File: config.mk
export PLATFORM = ihp-sg13g2
export DESIGN_NAME = phase_reconstruct
export DESIGN_NICKNAME = d
export VERILOG_FILES = /design/src/rtl/phase_reconstruct.sv
export SDC_FILE = /design/constraint.sdc
export NUM_CORES = 1
export LEC_CHECK = 0
export BUFFER_PORTS_ARGS = -buffer_cell sg13g2_buf_2
export CAP_MARGIN = 20
export CORE_MARGIN = 20
export CORE_UTILIZATION = 40
export DETAILED_ROUTE_END_ITERATION = 10
export PLACE_DENSITY = 0.58
export SYNTH_ARGS = -nofsm -noshare
export SYNTH_HDL_FRONTEND = slang
export SYNTH_SLANG_ARGS = --single-unit
File: constraint.sdc
create_clock -name clk -period 1.1 [get_ports clk]
set_clock_uncertainty 0.1 [all_clocks]
set_input_delay 0.165 -clock clk [delete_from_list [all_inputs] [get_ports clk]]
set_output_delay 0.165 -clock clk [all_outputs]
set_load 0.05 [all_outputs]
File: src/rtl/phase_reconstruct.sv
// Back end of the atan2 datapath: re-pairs buffered octant flags with arctangent
// results in arrival order and unfolds them to a full-circle binary angle.
module phase_reconstruct #(
  parameter int FIFO_DEPTH = 8,
  parameter int ATAN_W     = 8
) (
  input  logic              clk,
  input  logic              rst,
  input  logic              flag_val_i,
  input  logic [2:0]        case_flag_i,
  output logic              flag_ready_o,
  input  logic              atan_val_i,
  input  logic [ATAN_W-1:0] atan_i,
  output logic [ATAN_W+2:0] phase_o,
  output logic              val_o,
  output logic [1:0]        err_o
);

  localparam int PTR_W = (FIFO_DEPTH > 1) ? $clog2(FIFO_DEPTH) : 1;
  localparam int CNT_W = PTR_W + 1;
  localparam int PH_W  = ATAN_W + 3;

  localparam logic [CNT_W-1:0] FULL_CNT = CNT_W'(FIFO_DEPTH);
  localparam logic [PH_W-1:0]  UNIT     = PH_W'(1) << ATAN_W;

  logic [2:0]        r_mem [FIFO_DEPTH];
  logic [PTR_W-1:0]  r_wr_ptr;
  logic [PTR_W-1:0]  r_rd_ptr;
  logic [CNT_W-1:0]  r_count;

  logic              r_s1_val;
  logic [2:0]        r_s1_flag;
  logic [ATAN_W-1:0] r_s1_atan;

  logic              w_empty;
  logic              w_push;
  logic              w_pop;
  logic              w_overflow;
  logic              w_underflow;
  logic [PH_W-1:0]   w_base;
  logic [PH_W-1:0]   w_a_ext;
  logic [PH_W-1:0]   w_phase;

  // Ready comes from the registered count only, so a pop never frees a slot
  // for a push in the same cycle.
  assign flag_ready_o = (r_count != FULL_CNT);
  assign w_empty      = (r_count == '0);

  assign w_push      = !rst && flag_val_i && flag_ready_o;
  assign w_pop       = !rst && atan_val_i && !w_empty;
  assign w_overflow  = flag_val_i && !flag_ready_o;
  assign w_underflow = atan_val_i && w_empty;

  // NOTE: storage array has no reset; pointers and count define what is valid,
  // so clearing the entries would only add reset fan-out.
  always_ff @(posedge clk) begin
    if (w_push) begin
      r_mem[r_wr_ptr] <= case_flag_i;
    end
  end

  // NOTE: all sequential state uses non-blocking assignments so every register
  // samples pre-edge values regardless of statement order.
  always_ff @(posedge clk) begin
    if (rst) begin
      r_wr_ptr <= '0;
      r_rd_ptr <= '0;
      r_count  <= '0;
    end else begin
      if (w_push) begin
        r_wr_ptr <= r_wr_ptr + PTR_W'(1);
      end
      if (w_pop) begin
        r_rd_ptr <= r_rd_ptr + PTR_W'(1);
      end
      case ({w_push, w_pop})
        2'b10:   r_count <= r_count + CNT_W'(1);
        2'b01:   r_count <= r_count - CNT_W'(1);
        default: r_count <= r_count;
      endcase
    end
  end

  // Stage 1: popped flag paired with its arctangent sample.
  always_ff @(posedge clk) begin
    if (rst) begin
      r_s1_val  <= 1'b0;
      r_s1_flag <= '0;
      r_s1_atan <= '0;
    end else begin
      r_s1_val <= w_pop;
      if (w_pop) begin
        r_s1_flag <= r_mem[r_rd_ptr];
        r_s1_atan <= atan_i;
      end
    end
  end

  // Odd octants run backwards from the next octant boundary; the modulo-2^PH_W
  // adder wraps k=7, a=0 to zero.
  assign w_base  = {r_s1_flag, {ATAN_W{1'b0}}};
  assign w_a_ext = PH_W'(r_s1_atan);
  assign w_phase = r_s1_flag[0] ? (w_base + UNIT - w_a_ext)
                                : (w_base + w_a_ext);

  // Stage 2: registered result, held between strobes.
  always_ff @(posedge clk) begin
    if (rst) begin
      phase_o <= '0;
      val_o   <= 1'b0;
    end else begin
      val_o <= r_s1_val;
      if (r_s1_val) begin
        phase_o <= w_phase;
      end
    end
  end

  always_ff @(posedge clk) begin
    if (rst) begin
      err_o <= '0;
    end else begin
      err_o <= err_o | {w_overflow, w_underflow};
    end
  end

endmodule

== Word level (Yosys, flattened, before mapping) ==
Memories as Yosys holds them, arrays and structs flattened. A register that Yosys moved wholly into a read port is not among the register bits.
Index checks and enable logic that the tools add are counted.

* Flip-flop bits (word level): 33
* Latch bits: 0
* Memory bits (writable): 24
* ROM bits: 0
* Input bits: 15
* Logic and storage cells: 35
* Memories: 1

* Add/subtract/negate cells: 7
* Multiply operators: 0
* Divide/modulo/power cells: 0
* Order comparisons: 0
* Eq/ne operators: 3
* Shift operators: 0
* Muxes and demuxes: 4
* Bitwise operators: 1
* Reductions and logical operators: 11

{| class="wikitable"
|+ Memory list
! memory !! depth !! bits a word !! rd ports !! clocked after Yosys merged registers in !! wr ports !! line !! RTL
|-
| r_mem || 8 || 3 || 1 || 1 || 1 || 26 || <nowiki>logic [2:0] r_mem [FIFO_DEPTH];</nowiki>
|}

{| class="wikitable"
|+ Operator list
! operator !! number
|-
| 11-bit by 8-bit adder with 11-bit output || 1
|-
| 11-bit by 9-bit adder with 11-bit output (second input constant) || 1
|-
| 11-bit two-way mux || 1
|-
| 11-bit by 8-bit subtractor with 11-bit output || 1
|-
| 4-bit case mux with 2 select lines || 1
|-
| 3-bit by 1-bit adder with 3-bit output (second input constant) || 2
|-
| 1-bit logical AND || 6
|-
| 4-bit by 1-bit adder with 4-bit output (second input constant) || 1
|-
| 4-bit zero test || 1
|-
| 4-bit != test (second input constant) || 1
|-
| 4-bit by 1-bit subtractor with 4-bit output (second input constant) || 1
|-
| 1-bit zero test || 3
|-
| 2-bit by 1-bit equality test with 1-bit output (second input constant) || 1
|-
| 2-bit equality test (second input constant) || 1
|-
| 1-bit two-way mux || 2
|-
| 2-bit bitwise OR || 1
|-
| 2-bit nonzero test || 1
|}

== Depth between registers and ports, before layout ==
Gate-level depths: netlist of run 1.

* Word-level depth: 5
* Gate-level depth with buffers: 6
* Depth with buffers taken out: 4

== Least setup slack after synthesis of run 1 ==
No wires, ideal clock.

* Path kind: reg-to-reg
* Start point: reg r_count[0]
* End point: mem r_mem[6][0]
* Library setup time: 118 ps
* Data arrival time: 839 ps
* Required time: 882 ps
* Setup slack: 44 ps
* Cell stages (with the launch flop): 6
* Cell sequence: dfrbpq_1 buf_16 nor2b_2 a21oi_2 nand4_1 mux2_1

* Word-level cells in the longest chain between the ends: 4

{| class="wikitable"
|+ Ends and longest elaborated chain
! what !! line !! RTL
|-
| start, declared || 29 || <nowiki>logic [CNT_W-1:0] r_count;</nowiki>
|-
| start signal, assigned || 77 || <nowiki>2'b10: r_count <= r_count + CNT_W'(1);</nowiki>
|-
| start signal, assigned || 78 || <nowiki>2'b01: r_count <= r_count - CNT_W'(1);</nowiki>
|-
| start signal, assigned || 79 || <nowiki>default: r_count <= r_count;</nowiki>
|-
| 4-bit != test || 46 || <nowiki>assign flag_ready_o = (r_count != FULL_CNT);</nowiki>
|-
| 1-bit logical AND || 49 || <nowiki>assign w_push = !rst && flag_val_i && flag_ready_o;</nowiki>
|-
| 1-bit two-way mux || 57 || <nowiki>if (w_push) begin</nowiki>
|-
| 1-bit two-way mux (implied by the code) || 58 || <nowiki>r_mem[r_wr_ptr] <= case_flag_i;</nowiki>
|-
| end, declared || 26 ||
|}

Every way passes these cells.

== Final worst setup path of run 1 ==
* Start point: reg r_count[3]
* End point: out flag_ready_o

* Word-level cells in the longest chain between the ends: 1

{| class="wikitable"
|+ Ends and longest elaborated chain
! what !! line !! RTL
|-
| 4-bit != test || 46 ||
|-
| end, declared || 11 || <nowiki>output logic flag_ready_o,</nowiki>
|}

Every way passes these cells.

==> out/qor.yml, run 1 <==
critical_path_class: "reg -> out"
gp_congestion: 0.463
syn_area_per_cell_um2: 19.9
cp.required_ns: 0.83
nWellTaps: 0
track_usage_pct: 5.21
first_global_vias: 2315
cp-end-kind: "output port"
status: "complete, but fails checks"
r2r.worst_path.cells: 6
tritoncts: "built"
worst_pin_slew_ns: 0.234
fmax_mhz: 892
drive_above_1_share_pct: 21.3
diodes: 0
mostFrequentLayoutCells: "tiehi (60), dfrbpq_1 (55), buf_2 (36)"
hold_violations: 0
grt_pass1_wl_mm: 13.9
core_area_um2: 12600
cts_buffer_depth: 2
synth_cell_type_count: 33
clock_latency_ns: 0.33
synthToLayoutAreaGrowth_pct: 31.7
wirelength_mm: 8.93
portBuffers: 29
vias: 2263
ys_warn_count: 1
finalCritPeriodShare_pct: 102
wl_metal3_mm: 3.89
drt_iter0_markers: 81
firstDrtPassIters: 4
slew_violations: 0
syn-cell-area_um2: 5350
cts-root-buf: "buf_4"
wl_metal2_mm: 4.89
drc: 0
cts_max_level: 4
p_total_uw: 5780
route.antenna.remaining_nets: 0
synth_mux_area_share_pct: 13.1
core.rowCount: 29
path_max_fanout: 3
clk_pin_slew_ns: 0.03
setup_viol: 1
cap_violations: 0
fin_crit_ns: 1.12
vias_per_cell: 5.30
dp_hpwl_mm: 6.64
die-width_um: 156
fill_cells: 696
numCtsBuffers: 17
synth_seq_area_share_pct: 54.9
grt_antenna_before_repair: 0
violations: "max-fanout violations, negative setup slack"
power.density_nw_per_um2: 821
min_path_type: "in -> reg"
synth_compound_area_share_pct: 10.1
grt.overflow.total: 0
post_synth_xor_area_fraction_pct: 3.80
wl_per_cell_um: 20.9
grt_max_degree: 17
fin_ws_ns: -0.0210
metal4_length_um: 140
start_util_pct: 42.4
layout.nets: 440
critPathLaunchType: "register"
cp.arrival_ns: 0.86
rsz0062_at_grt: "true"
synth-seq-cells: 60
setup-tns-final_ns: -0.0210
max_slew_margin_pct: 90.7
drv_fanout: 1
io_pins: 30
synth_comb_area_leader: "simple AND/OR/NAND/NOR gates"
syn_inst: 269
p_leak_uw: 0.389
final_common_cell: "tiehi"
die-area_um2: 24200
whs_path_depth: 3
cts_sinks: 60
die_y_um: 156
yosys.area_share.simple_pct: 14.0
vdd_drop_max_v: 0.0110
## cells in the mapped netlist
library cell | number | area (um^2)
a21o_1 | 2 | 25.4
a21oi_1 | 36 | 327
a21oi_2 | 2 | 29.0
a221oi_1 | 3 | 43.5
and2_1 | 2 | 18.1
buf_1 | 6 | 43.5
buf_16 | 1 | 45.4
buf_2 | 1 | 9.07
buf_4 | 4 | 58.1
dfrbpq_1 | 60 | 2940
inv_1 | 9 | 49.0
mux2_1 | 25 | 454
mux2_2 | 1 | 20.0
mux4_1 | 6 | 229
nand2_1 | 29 | 210
nand2_2 | 1 | 10.9
nand2b_1 | 3 | 27.2
nand2b_2 | 1 | 14.5
nand3_1 | 7 | 63.5
nand3b_1 | 1 | 12.7
nand4_1 | 4 | 43.5
nor2_1 | 15 | 109
nor2_2 | 2 | 21.8
nor2b_1 | 11 | 99.8
nor2b_2 | 1 | 12.7
nor3_1 | 4 | 36.3
nor3_2 | 2 | 32.7
nor4_2 | 1 | 21.8
o21ai_1 | 13 | 118
or4_2 | 1 | 16.3
tiehi | 1 | 7.26
xnor2_1 | 10 | 145
xor2_1 | 4 | 58.1
## power by group
group	switching, uW	internal (uW)
registers	92.1	3260
clock network	615	1100
logic	332	377
## final timing paths
| path | startpoint | end | slack [ns] |
|---|---|---|---|
| max | r_count[3] | flag_ready_o | -0.02 |
| min | rst | r_rd_ptr[2] | 0.06 |
| max reg2reg | r_count[3] | r_mem[4][1] | 0 |
| min reg2reg | err_o[0] | err_o[0] | 0.18 |
## per-layer routing
| layer | part of all wire (%) | vias up | track usage, % |
|---|---|---|---|
| Metal2 | 55 | 980 | 13.1 |
| Metal1 | - | 1251 | - |
| Metal5 | 0 | - | 0 |
| Metal4 | 1.6 | 0 | 0 |
| Metal3 | 44 | 32 | 8.31 |
## worst max-delay path, stage by stage, from the launching register on
cell	delay [ns]
dfrbpq_2	0.19
nor2b_2	0.11
buf_2	0.09
nand2_2	0.05
buf_8	0.09
## area by class of cell
cell class	count	area, um^2	area share (%)
sequential	60	2950	41.8
multi-input combinational	187	2250	32.0
timing repair buffer	90	947	13.4
tie	60	435	6.18
clock buffer	17	392	5.56
inverter	9	49.0	0.695
clock inverter	4	21.8	0.309
## flip-flops by register name, summed over array words and instances (netlist names)
signal     flops
r_wr_ptr       3
r_rd_ptr       3
r_s1_val       1
r_mem         24
phase_o       11
val_o          1
err_o          2
r_count        4
r_s1_atan      8
r_s1_flag      3
## kinds of logic after synthesis
kind of cell | after synthesis
other | 1
muxes | 32
and+or+nand+nor | 85
AOI/OAI and AO/OA | 56
DFF | 60
xor gates and xnor gates | 14
buffers and inverters | 21
## timing repair
action / 4_1_cts / 5_1_grt
setup endpoints to repair: 3 / 38
setup buffers: 5 / 6
hold endpoints to repair: 28 / 0
resized for setup: 6 / 20
hold buffers: 13 / 0
pin swaps: 5 / 11
## per-stage QoR
| step | hold WS (ns) | std cells | setup slack [ns] | instance area (um^2) | util (%) |
|---|---|---|---|---|---|
| 2_1_floorplan | 0.171 | 328 | 0.0435 | 5780 | - |
| 3_3_place_gp | 0.176 | 382 | -0.0156 | 6210 | 49.2 |
| 3_5_place_dp | 0.177 | 382 | -0.0135 | 6210 | 49.2 |
| 4_1_cts | 0.0538 | 421 | -0.0428 | 6900 | 54.7 |
| 5_1_grt | 0.0561 | 427 | -0.0815 | 7050 | 55.8 |
| 6_report | 0.0618 | 427 | -0.0210 | 7050 | 55.8 |
Power figures use the tool's default switching activity.
==> inputs of run 2 (changes only) <==
- CAP_MARGIN: 20 -> 30
- CORE_UTILIZATION: 40 -> 39
- PLACE_DENSITY: 0.58 -> 0.59
- clock period: 1.1 -> 1 ns (I/O delays scaled with it)
==> out/qor.yml, run 2 (synthesized netlist as in run 1, its figures left out) <==
vdd_drop_max_v: 0.0109
fin_ws_ns: -0.137
die-area_um2: 24700
violations: "max-fanout violations, negative setup slack"
p_leak_uw: 0.407
track_usage_pct: 5.47
grt_max_degree: 17
layout.nets: 457
largest_reg_flops: 24
cp.arrival_ns: 1.25
dp_hpwl_mm: 6.79
fmax_mhz: 880
max_flop_register: "r_mem"
die_y_um: 157
diodes: 0
hold_violations: 0
multiInputGateArea_um2: 2350
first_global_vias: 2422
route.antenna.remaining_nets: 0
critical_path_class: "reg -> reg"
setup_viol: 46
power.density_nw_per_um2: 891
vias: 2321
cp-end-kind: "register"
top_regs: "r_mem (24), phase_o (11), r_s1_atan (8)"
wl_metal2_mm: 5.40
cp_cell_sequence: "nor2b_2 > buf_1 > buf_8 > buf_1 > a21o_1 > mux2_2 > mux2_1"
pre_cts_ws_ns: -0.0708
cts_buffer_depth: 2
numCtsBuffers: 17
worst_pin_slew_ns: 0.186
metal4_length_um: 137
mostFrequentLayoutCells: "tiehi (60), dfrbpq_1 (55), buf_1 (47)"
core_area_um2: 13200
synthToLayoutAreaGrowth_pct: 39.5
cap_violations: 0
status: "complete, but fails checks"
finalCritPeriodShare_pct: 114
io_pins: 30
drt_iter0_markers: 87
cp_common_cell: "buf_1"
clk_pin_slew_ns: 0.03
fin_crit_ns: 1.14
fill_cells: 719
gp_congestion: 0.463
grt.overflow.total: 0
cts_sinks: 60
rsz0062_at_grt: "true"
nWellTaps: 0
start_util_pct: 40.5
crit_family: "multiplexers"
grt_pass1_wl_mm: 14.9
placed_area_um2: 6360
max_slew_margin_pct: 92.6
design_area_um2: 7470
cp_num_buf_inv: 3
slew_violations: 0
wl_per_cell_um: 20.7
die-width_um: 157
critPathLaunchType: "register"
final_common_cell: "tiehi"
setup-tns-final_ns: -3.66
vias_per_cell: 5.10
post-route-util_pct: 56.4
drive_above_1_share_pct: 28.4
tritoncts: "built"
seq_area_um2: 2950
firstDrtPassIters: 4
drc: 0
cts_max_level: 4
core.rowCount: 30
cp.required_ns: 1.11
portBuffers: 29
cpPeakStageDelay_ns: 0.19
clock_latency_ns: 0.33
cts-root-buf: "buf_4"
min_path_type: "in -> reg"
grt_antenna_before_repair: 0
drv_fanout: 1
wl_metal3_mm: 3.87
cp_slowest_cell: "dfrbpq_2"
path_max_fanout: 4
wirelength_mm: 9.41
[run 2: path summary, 6_finish.rpt]
path / end / slack (ns) / depth (start not counted) / from
worst max-delay path: r_count[0] / -0.14 / 7 / r_count[3]
worst min-delay path: r_wr_ptr[1] / 0.11 / 6 / flag_val_i
worst max register to register: r_count[0] / -0.14 / 7 / r_count[3]
worst min register to register: err_o[0] / 0.18 / 2 / err_o[0]
[run 2: what timing repair did]
item                       in CTS  in global routing
hold endpoints to repair       37                  0
setup buffers                  11                  7
pin swaps                      26                 13
gates cloned                    0                  0
hold buffers                   13                  0
setup endpoints to repair      40                 51
resized for setup              43                 20
[run 2: per-layer routing]
layer	global-route usage, %	vias up	share of wire (%)
Metal3	8.29	30	41
Metal2	14.3	1000	57
Metal1	-	1291	-
Metal5	0	-	0
Metal4	0	0	1.5
[run 2: worst reg2reg max path, delay by kind of cell, from the launching register on]
family          cells  stage delay (ns)
flops               1             0.19
buf+inv             3             0.23
simple gates        1             0.11
compound gates      1             0.12
mux                 2             0.27
[run 2: stage by stage]
stage               cells  total power [uW]  hold slack (ns)
floorplan             328              4250            0.153
global placement      395              4440            0.173
detailed placement    395              4460            0.178
CTS                   451              6680           0.0925
global route          455              6880            0.126
finish                455              6650            0.109
[run 2: power by group]
part           switching (uW)  total, uW  internal [uW]
registers                95.5       3680           3590
logic                     406        890            484
clock network             743       2080           1340
total                    1240       6650           5410
[run 2: area by class of cell]
cell class                 count  area share (%)
multi-input combinational    187            31.5
tie                           60            5.83
clock inverter                 4           0.292
inverter                       9           0.729
clock buffer                  28            6.32
timing repair buffer         107            15.8
sequential                    60            39.5
==> inputs of run 3 (changes only) <==
- ABC_CLOCK_PERIOD_IN_PS: default -> 1000
- SETUP_SLACK_MARGIN: default -> 0.2
==> out/qor.yml, run 3 (synthesized netlist as in run 1, its figures left out) <==
firstDrtPassIters: 4
start_util_pct: 40.5
final_common_cell: "buf_1"
holdWs_ns: -0.0402
io_pins: 30
path_max_fanout: 4
track_usage_pct: 5.66
power.net_switching_uw: 1270
dp_hpwl_mm: 6.65
cp_num_buf_inv: 3
crit_family: "buffers and inverters"
cts-root-buf: "buf_4"
cp.required_ns: 1.11
final-instance-count-excl-fill: 475
critPathLaunchType: "register"
vias: 2380
cts_max_level: 4
cp.arrival_ns: 1.23
finalCritPeriodShare_pct: 112
rsz0062_at_grt: "true"
largest_reg_flops: 24
hold_buffers: 12
power.internal_uw: 5500
multiInputGateArea_um2: 2390
power.density_nw_per_um2: 845
hold_violations: 1
mostFrequentLayoutCells: "buf_1 (62), tiehi (60), buf_8 (46)"
p_comb_share_pct: 14.5
seq_area_um2: 2980
diodes: 0
route.antenna.remaining_nets: 0
drc: 0
setup_viol: 39
wl_per_cell_um: 20.9
drive_above_1_share_pct: 34.1
cap_violations: 0
tritoncts: "built"
clock_latency_ns: 0.33
status: "complete, but fails checks"
cp_slowest_cell: "dfrbpq_2"
swShare_pct: 18.7
grt.overflow.total: 0
first_global_vias: 2520
vdd_drop_max_v: 0.00551
wirelength_mm: 9.91
fmax_mhz: 895
drv_fanout: 1
grt_max_degree: 17
portBuffers: 29
clk_pin_slew_ns: 0.03
cts_buffer_depth: 2
violations: "negative hold slack, max-fanout violations, negative setup slack"
worst_pin_slew_ns: 0.216
min_path_type: "in -> reg"
fin_crit_ns: 1.12
drt_iter0_markers: 116
numCtsBuffers: 17
fin_ws_ns: -0.118
rrSetupSlack_ns: -0.12
synthToLayoutAreaGrowth_pct: 49.5
vias_per_cell: 5.01
gp_congestion: 0.462
die-width_um: 157
nWellTaps: 0
max_flop_register: "r_mem"
max_slew_margin_pct: 91.4
layout.nets: 477
critical_path_class: "reg -> reg"
p_total_uw: 6760
core_area_um2: 13200
cp_cell_sequence: "nor2b_2 > buf_2 > buf_8 > a21oi_2 > nand4_1 > buf_4 > mux2_1"
grt_antenna_before_repair: 0
cp-end-kind: "register"
die_y_um: 157
die-area_um2: 24700
top_regs: "r_mem (24), phase_o (11), r_s1_atan (8)"
grt_pass1_wl_mm: 15.5
p_clk_share_pct: 30.7
slew_violations: 0
dp.cells: 396
core.rowCount: 30
p_seq_share_pct: 54.7
fill_cells: 661
cts_sinks: 60
cpPeakStageDelay_ns: 0.19
p_leak_uw: 0.396
-- run 3: cell types whose count changed in the layout (fill, tap and decap cells not counted), moves of 5 or more --
cell | before | now
buf_8 | 27 | 46
nor2_1 | 15 | 10
buf_2 | 43 | 29
dfrbpq_2 | 5 | 23
buf_1 | 47 | 62
dfrbpq_1 | 55 | 37
nor2_2 | 2 | 7
-- run 3: worst paths after layout --
path	from	end	depth (start not counted)
worst min register to register	err_o[1]	err_o[1]	2
worst max-delay path	r_count[3]	r_mem[6][0]	7
worst min-delay path	atan_val_i	r_s1_val	3
worst max register to register	r_count[3]	r_mem[6][0]	7
-- run 3: repair_timing --
item                                    in CTS  in global routing
endpoints found under the hold margin       34                  1
setup buffers                               25                 10
endpoints found under the setup margin      73                 74
resized for setup                          100                 25
pin swaps                                   30                 26
-- run 3: layer usage --
| layer | track usage (%) | vias up | routed length, um |
|---|---|---|---|
| Metal3 | 8.35 | 26 | 4010 |
| Metal1 | - | 1329 | - |
| Metal2 | 15.1 | 1025 | 5790 |
| Metal4 | 0 | 0 | 115 |
| Metal5 | 0 | - | 0 |
-- run 3: area by class of cell --
class                      count  share of cell area, %
clock inverter                 4                  0.272
tie                           60                   5.44
inverter                       9                  0.703
clock buffer                  28                   5.90
timing repair buffer         127                   20.5
multi-input combinational    187                   29.9
sequential                    60                   37.3
-- run 3: worst min-delay path, cell delays in order --
cell and delay [ns]:
buf_2 0.11, nand2_2 0.06, nor2_2 0.04
-- run 3: per-stage QoR --
stage | hold slack (ns) | cell area [um^2] | util, % | setup WS, ns | TNS [ns]
2_1_floorplan | 0.153 | 5850 | - | -0.0140 | -0.129
3_3_place_gp | 0.175 | 6350 | 48.0 | -0.0572 | -1.17
3_5_place_dp | 0.182 | 6350 | 48.0 | -0.0822 | -1.68
4_1_cts | -0.0515 | 7770 | 58.8 | -0.120 | -1.90
5_1_grt | -0.0545 | 8000 | 60.5 | -0.164 | -4.40
6_report | -0.0402 | 8000 | 60.5 | -0.118 | -2.79
-- run 3: power groups by stage --
stage | combinational, uW | sequential, uW | clock, uW
global route | 1060 | 3720 | 2230
detailed placement | 730 | 3720 | 0
global placement | 721 | 3710 | 0
finish | 983 | 3700 | 2080
floorplan | 515 | 3740 | 0
CTS | 928 | 3700 | 2120
